**config.mk**
```make
export PLATFORM = ihp-sg13g2
export DESIGN_NAME = cpu_exec_sequencer_flat
export DESIGN_NICKNAME = d
export VERILOG_FILES = /design/src/rtl/cpu_exec_sequencer_if.sv /design/src/rtl/cpu_exec_sequencer.sv /design/src/flat_wrapper.sv
export SDC_FILE = /design/constraint.sdc
export NUM_CORES = 1
export LEC_CHECK = 0
export BUFFER_PORTS_ARGS = -buffer_cell sg13g2_buf_2
export CAP_MARGIN = 10
export CORE_MARGIN = 20
export CORE_UTILIZATION = 40
export DETAILED_ROUTE_END_ITERATION = 10
export PLACE_DENSITY = 0.63
export REMOVE_ABC_BUFFERS = 1
export SLEW_MARGIN = 15
export SYNTH_ARGS = -nofsm -noshare
export SYNTH_HDL_FRONTEND = slang
export SYNTH_SLANG_ARGS = --single-unit
```
**constraint.sdc**
```tcl
create_clock -name Clock -period 2.3 [get_ports Clock]
set_clock_uncertainty 0.2 [all_clocks]
set_input_delay 0.345 -clock Clock [delete_from_list [all_inputs] [get_ports Clock]]
set_output_delay 0.345 -clock Clock [all_outputs]
set_load 0.02 [all_outputs]
```
**src/rtl/cpu_exec_sequencer_if.sv**
```systemverilog
// Front-panel / CPU-core signal bundle for cpu_exec_sequencer.
// master = panel and core side, slave = the sequencer itself.
interface cpu_exec_sequencer_if #(
    parameter int unsigned IP_W = 8
);
    logic            Turbo;
    logic            Run_req;
    logic            Step_req;
    logic            Halt_req;
    logic [IP_W-1:0] IP;
    logic [IP_W-1:0] Brk_addr;
    logic            Brk_valid;
    logic            Go;
    logic [1:0]      State;
    logic            Tick;
    logic [15:0]     Step_count;

    modport master (
        output Turbo, Run_req, Step_req, Halt_req, IP, Brk_addr, Brk_valid,
        input  Go, State, Tick, Step_count
    );

    modport slave (
        input  Turbo, Run_req, Step_req, Halt_req, IP, Brk_addr, Brk_valid,
        output Go, State, Tick, Step_count
    );
endinterface

```
**src/rtl/cpu_exec_sequencer.sv**
```systemverilog
// Execution controller issuing the one-cycle Go enable (PAUSE/RUN/STEP/BREAK).
// Breakpoint support is compiled in only when SEQ_BREAKPOINT_EN is defined.
module cpu_exec_sequencer #(
    parameter int unsigned TICK_MAX = 12499999,
    parameter int unsigned CNT_W    = 24,
    parameter int unsigned IP_W     = 8
) (
    input logic                 Clock,
    input logic                 Reset,
    cpu_exec_sequencer_if.slave Seq
);
    typedef enum logic [1:0] {
        S_PAUSE = 2'b00,
        S_RUN   = 2'b01,
        S_STEP  = 2'b10,
        S_BREAK = 2'b11
    } state_e;

    localparam logic [CNT_W-1:0] TICK_TERM = CNT_W'(TICK_MAX);

    state_e           state_q, state_d;
    logic             go_q, go_d;
    logic             tick_q;
    logic [CNT_W-1:0] cnt_q, cnt_d;
    logic [15:0]      count_q, count_d;
    logic             step_prev_q;
    logic             step_edge;
    logic             fire;
    logic             leave_run;
    logic             brk_hit;

    assign step_edge = Seq.Step_req & ~step_prev_q;
    assign fire      = Seq.Turbo | (cnt_q == TICK_TERM);
    assign leave_run = Seq.Halt_req | ~Seq.Run_req;
    assign cnt_d     = (cnt_q == TICK_TERM) ? '0 : cnt_q + CNT_W'(1);
    assign count_d   = (go_q && (count_q != '1)) ? count_q + 16'd1 : count_q;

`ifdef SEQ_BREAKPOINT_EN
    logic brk_armed_q, brk_armed_d;

    assign brk_hit = fire & Seq.Brk_valid & brk_armed_q
                   & (Seq.IP[IP_W-1:0] == Seq.Brk_addr[IP_W-1:0]);

    // Disarm on the hit; rearm only once a Go has actually been issued so the
    // resumed instruction at the breakpoint address executes instead of re-breaking.
    always_comb begin
        brk_armed_d = brk_armed_q;
        if (go_q) begin
            brk_armed_d = 1'b1;
        end
        if ((state_q == S_RUN) && !leave_run && brk_hit) begin
            brk_armed_d = 1'b0;
        end
    end

    always_ff @(posedge Clock) begin
        if (Reset) begin
            brk_armed_q <= 1'b1;
        end else begin
            brk_armed_q <= brk_armed_d;
        end
    end
`else
    logic [IP_W-1:0] unused_brk_bus;
    logic            unused_brk_valid;

    assign unused_brk_bus   = Seq.IP ^ Seq.Brk_addr;
    assign unused_brk_valid = Seq.Brk_valid;
    assign brk_hit          = 1'b0;
`endif

    always_ff @(posedge Clock) begin
        if (Reset) begin
            state_q     <= S_PAUSE;
            go_q        <= 1'b0;
            tick_q      <= 1'b0;
            cnt_q       <= '0;
            count_q     <= '0;
            step_prev_q <= 1'b1;
        end else begin
            state_q     <= state_d;
            go_q        <= go_d;
            tick_q      <= (cnt_q == TICK_TERM);
            cnt_q       <= cnt_d;
            count_q     <= count_d;
            step_prev_q <= Seq.Step_req;
        end
    end

    always_comb begin
        state_d = state_q;
        case (state_q)
            S_PAUSE: begin
                if (!Seq.Halt_req) begin
                    if (Seq.Run_req) begin
                        state_d = S_RUN;
                    end else if (step_edge) begin
                        state_d = S_STEP;
                    end
                end
            end
            S_RUN: begin
                if (leave_run) begin
                    state_d = S_PAUSE;
                end else if (brk_hit) begin
                    state_d = S_BREAK;
                end
            end
            S_STEP: state_d = S_PAUSE;
            S_BREAK: begin
                if (leave_run) begin
                    state_d = S_PAUSE;
                end else if (step_edge) begin
                    state_d = S_STEP;
                end
            end
            default: state_d = S_PAUSE;
        endcase
    end

    always_comb begin
        go_d = 1'b0;
        case (state_q)
            S_RUN:   go_d = ~leave_run & fire & ~brk_hit;
            S_STEP:  go_d = ~Seq.Halt_req;
            default: go_d = 1'b0;
        endcase
    end

    assign Seq.Go         = go_q;
    assign Seq.State      = state_q;
    assign Seq.Tick       = tick_q;
    assign Seq.Step_count = count_q;
endmodule

```
**src/flat_wrapper.sv**
```systemverilog
// flat-port wrapper written by rule: the top's interface ports become plain ports
module cpu_exec_sequencer_flat 
#(
    parameter int unsigned TICK_MAX = 12499999,
    parameter int unsigned CNT_W    = 24,
    parameter int unsigned IP_W     = 8
)
  (Clock, Reset, Seq_Turbo, Seq_Run_req, Seq_Step_req, Seq_Halt_req, Seq_IP, Seq_Brk_addr, Seq_Brk_valid, Seq_Go, Seq_State, Seq_Tick, Seq_Step_count);
  cpu_exec_sequencer_if #(.IP_W(IP_W)) Seq_i ();
  input logic Clock;
  input logic Reset;
  input wire logic [$bits(Seq_i.Turbo)-1:0] Seq_Turbo;
  input wire logic [$bits(Seq_i.Run_req)-1:0] Seq_Run_req;
  input wire logic [$bits(Seq_i.Step_req)-1:0] Seq_Step_req;
  input wire logic [$bits(Seq_i.Halt_req)-1:0] Seq_Halt_req;
  input wire logic [$bits(Seq_i.IP)-1:0] Seq_IP;
  input wire logic [$bits(Seq_i.Brk_addr)-1:0] Seq_Brk_addr;
  input wire logic [$bits(Seq_i.Brk_valid)-1:0] Seq_Brk_valid;
  output wire logic [$bits(Seq_i.Go)-1:0] Seq_Go;
  output wire logic [$bits(Seq_i.State)-1:0] Seq_State;
  output wire logic [$bits(Seq_i.Tick)-1:0] Seq_Tick;
  output wire logic [$bits(Seq_i.Step_count)-1:0] Seq_Step_count;
  assign Seq_i.Turbo = Seq_Turbo;
  assign Seq_i.Run_req = Seq_Run_req;
  assign Seq_i.Step_req = Seq_Step_req;
  assign Seq_i.Halt_req = Seq_Halt_req;
  assign Seq_i.IP = Seq_IP;
  assign Seq_i.Brk_addr = Seq_Brk_addr;
  assign Seq_i.Brk_valid = Seq_Brk_valid;
  assign Seq_Go = Seq_i.Go;
  assign Seq_State = Seq_i.State;
  assign Seq_Tick = Seq_i.Tick;
  assign Seq_Step_count = Seq_i.Step_count;
  cpu_exec_sequencer #(.TICK_MAX(TICK_MAX), .CNT_W(CNT_W), .IP_W(IP_W)) u_core (.Clock(Clock), .Reset(Reset), .Seq(Seq_i));
endmodule
```
==> metrics.txt <==
status finished clean; DR iter-0 viols 72; shortest period the worst path allows around 1700 ps; clock tree root buffer cell sg13g2_buf_4; vertical die dimension 141 µm; Synth area leader sg13g2_dfrbpq_1; mapped cell area roughly 4100 µm²; Post-Route Setup TNS 0 ps; clock tree from TritonCTS done; Largest stage delay, worst path 330 ps; number of nets with antenna violations after routing 0; register-to-register setup slack about 630 ps; cell repeated most along the worst path sg13g2_and4_1; dominant cell by count in the synthesized netlist sg13g2_dfrbpq_1; Pwr Total between 0.001 and 0.0015 W; total inserted antenna cells 0; port buffer count 25; maximum vdd drop roughly 0.0019 V; Final Net Count between 300 and 400; critical path start-end classification reg2reg; HPWL Detailed roughly 4400 µm; io pins 43; endpoint kind of the worst setup timing path flip-flop; most frequent cells after synthesis sg13g2_dfrbpq_1, sg13g2_nor2_1, sg13g2_xor2_1; clock network latency to the later pin of the worst-skew pair 230 ps; startpoint types flip-flop; area enclosed by the die boundary ~20000 µm²; total clock sinks 45; drt wl/cell ~19 µm; tap cell count 0; required time at the endpoint of the critical path roughly 2200 ps; largest net degree at the start of global routing 9; cts hold-fix bufs 0; pins over their fanout limit 0; Top Family by Delay on Critical Path simple AND/OR/NAND/NOR gates; share of Yosys cell area claimed by the top area cell type between 50% and 60%; post-detailed-route DRC marker count 0; class of the tightest hold or removal check in2reg; count of mapped cells out of synthesis 226; number of standard-cell rows in the floorplan 26; cell count of the worst hold path 3; register area 2200 µm²; Unique masters post-synth 30; drt pass-1 iters 4; clock-pin slew on the worst setup and hold paths around 50 ps; Total Routed Length 5880 µm; launch instance of the worst register-to-register path u_core.Seq.Step_count[1]$_SDFFE_PP0P_; commonest register cell after synthesis sg13g2_dfrbpq_1; total count of max-transition violations in the final report 0; largest buffer count on any clock path 2; Die Wd 141 µm; post-synthesis sequential area ratio 53.7%; critical-path cell with the highest stage delay sg13g2_nand3_1; R2R depth 5; post-synthesis average cell area 18.2 µm²; Arr. time, crit path 1580 ps; H-tree levels 3; Pwr Density about 300 nW/µm²; Least-Margin Pin Slew about 310 ps; vias in the first global route 1670; number of buffers created by CTS 9; total of flip-flops plus latches after synthesis 45; grt total ovfl 0; vias post-DR 1627; final RePlAce weighted congestion ~0.47; period utilization 72.5%; starting utilization of the core area between 40% and 50%; vias per inst 5.33; number of buffer and inverter instances along the worst setup path 0; core outline area between 9000 and 10000 µm²; number of gates given a new drive strength after cts 0; endpoint of the most critical register-to-register path u_core.Seq.Step_count[9]$_SDFFE_PP0P_; critical path, cell by cell and4_1 > and4_1 > nand3_1 > or3_2 > a21oi_2; multi-input combinational cell area between 1500 and 2000 µm²; peak fanout along the critical path 8; unrepaired setup endpoints after global routing no; antenna violations before repair 0; max-cap violation count 0; warnings from Yosys 1; Area growth syn-to-layout 15.0%; wire length of the first global-routing pass roughly 9500 µm; final-report setup violation count 0; final-report hold violation count 0; count of filler cells inserted in the layout approximately 600; Worst Hold Path EP u_core.Seq.State[0]$_SDFFE_PP0P_; Max Clk Rate between 500 and 600 MHz; static power due to leakage 339 nW; layout cell share with drive strength beyond 1 13.4%; relative slew slack a little under 90%; Post-CTS Repair Setup Buffers 0; cell types occupying the most area after synthesis sg13g2_dfrbpq_1, sg13g2_xor2_1, sg13g2_nor2_1, sg13g2_nand3_1, sg13g2_xnor2_1; overall routing resource usage roughly 4.3%; critical hold path startpoint Seq_Run_req
layout by cell type, fill, tap and decap left out, types with 3 or more instances in the layout:
cell,synthesis,routed
sg13g2_nand3_1,17,17
sg13g2_and4_1,7,7
sg13g2_buf_4,1,9
sg13g2_o21ai_1,9,9
sg13g2_nand4_1,11,11
sg13g2_and2_1,4,4
sg13g2_tiehi,1,45
sg13g2_or3_1,3,3
sg13g2_or2_1,3,3
sg13g2_a21oi_1,7,7
sg13g2_buf_1,2,7
sg13g2_dfrbpq_1,45,45
sg13g2_inv_1,3,6
sg13g2_and3_1,3,3
sg13g2_buf_2,3,25
sg13g2_nor2_1,38,38
sg13g2_xor2_1,22,22
sg13g2_nand2_1,15,15
sg13g2_xnor2_1,9,9
sg13g2_nand3b_1,3,3
sg13g2_nor3_2,4,4
layer usage:
| metal | vias to the layer above | share of wire, % | global-route usage (%) | wire length [µm] |
|---|---|---|---|---|
| Metal1 | 919 | - | - | - |
| Metal4 | 0 | 1.5 | 0 | 90 |
| Metal5 | - | 0 | 0 | 0 |
| Metal3 | 12 | 45 | 6.78 | 2630 |
| Metal2 | 696 | 54 | 10.9 | 3160 |
cell type report:
cell class	instances	area share [%]
Clock inverter	3	0.346
Clock buffer	9	2.77
Inverter	3	0.346
Timing Repair Buffer	32	5.88
Tie cell	45	6.92
Sequential cell	45	46.7
Multi-Input combinational cell	168	37.1
tightest hold or removal path, cell delays in order:
cell            delay [ps]
sg13g2_buf_2            70
sg13g2_nand2_1          30
sg13g2_a21oi_1          30
metrics by stage:
stage / hold slack (ps) / setup slack [ps] / std cells / utilization (%) / instance area (µm²)
after floorplan: 93.8 / 776 / 261 / - / 4300
after global placement: 117 / 636 / 293 / 46.2 / 4580
after detailed placement: 117 / 622 / 293 / 46.2 / 4580
after CTS: 62.0 / 606 / 305 / 47.7 / 4720
after global routing: 51.6 / 508 / 305 / 47.7 / 4720
final: 74.0 / 632 / 305 / 47.7 / 4720
worst max-delay path by stage:
| stage | slack, ps | end | cells after the start | startpoint |
|---|---|---|---|---|
| finish | 630 | u_core.Seq.Step_count[9]$_SDFFE_PP0P_ | 5 | u_core.Seq.Step_count[1]$_SDFFE_PP0P_ |
| global route | 510 | u_core.cnt_q[16]$_SDFF_PP0_ | 7 | u_core.cnt_q[0]$_SDFF_PP0_ |
| CTS | 610 | u_core.cnt_q[19]$_SDFF_PP0_ | 7 | u_core.cnt_q[0]$_SDFF_PP0_ |
| detailed placement | 620 | u_core.cnt_q[19]$_SDFF_PP0_ | 7 | u_core.cnt_q[0]$_SDFF_PP0_ |
| global placement | 640 | u_core.cnt_q[18]$_SDFF_PP0_ | 7 | u_core.cnt_q[0]$_SDFF_PP0_ |
| floorplan | 780 | u_core.Seq.Step_count[9]$_SDFFE_PP0P_ | 5 | u_core.Seq.Step_count[1]$_SDFFE_PP0P_ |
report_power, final:
| part | internal [W] | total [W] | switching (W) |
|---|---|---|---|
| registers | 0.00106 | 0.00107 | 0.00000432 |
| clock network | 0.000148 | 0.000317 | 0.000169 |
| logic | 0.00000886 | 0.0000296 | 0.0000207 |
| total | 0.00122 | 0.00141 | 0.000194 |
state kept, by name, summed over array words and instances, names as in the netlist:
signal and flops:
u_core.Seq.Go 1, u_core.step_prev_q 1, u_core.Seq.State 2, u_core.Seq.Step_count 16
u_core.Seq.Tick 1, u_core.cnt_q 24
logic make-up (layout without fill, tap and decap cells):
group                  Yosys count  after routing  share of synthesized area (%)
AO/OA/AOI/OAI                   18             18                           4.24
flip-flops                      45             45                           53.7
XOR/XNOR                        31             31                           11.0
other                            1             45                          0.177
multiplexers                     1              1                          0.442
buffers and inverters           12             47                           3.49
AND/OR/NAND/NOR                118            118                           27.0
(Power assumes the default switching activity.)
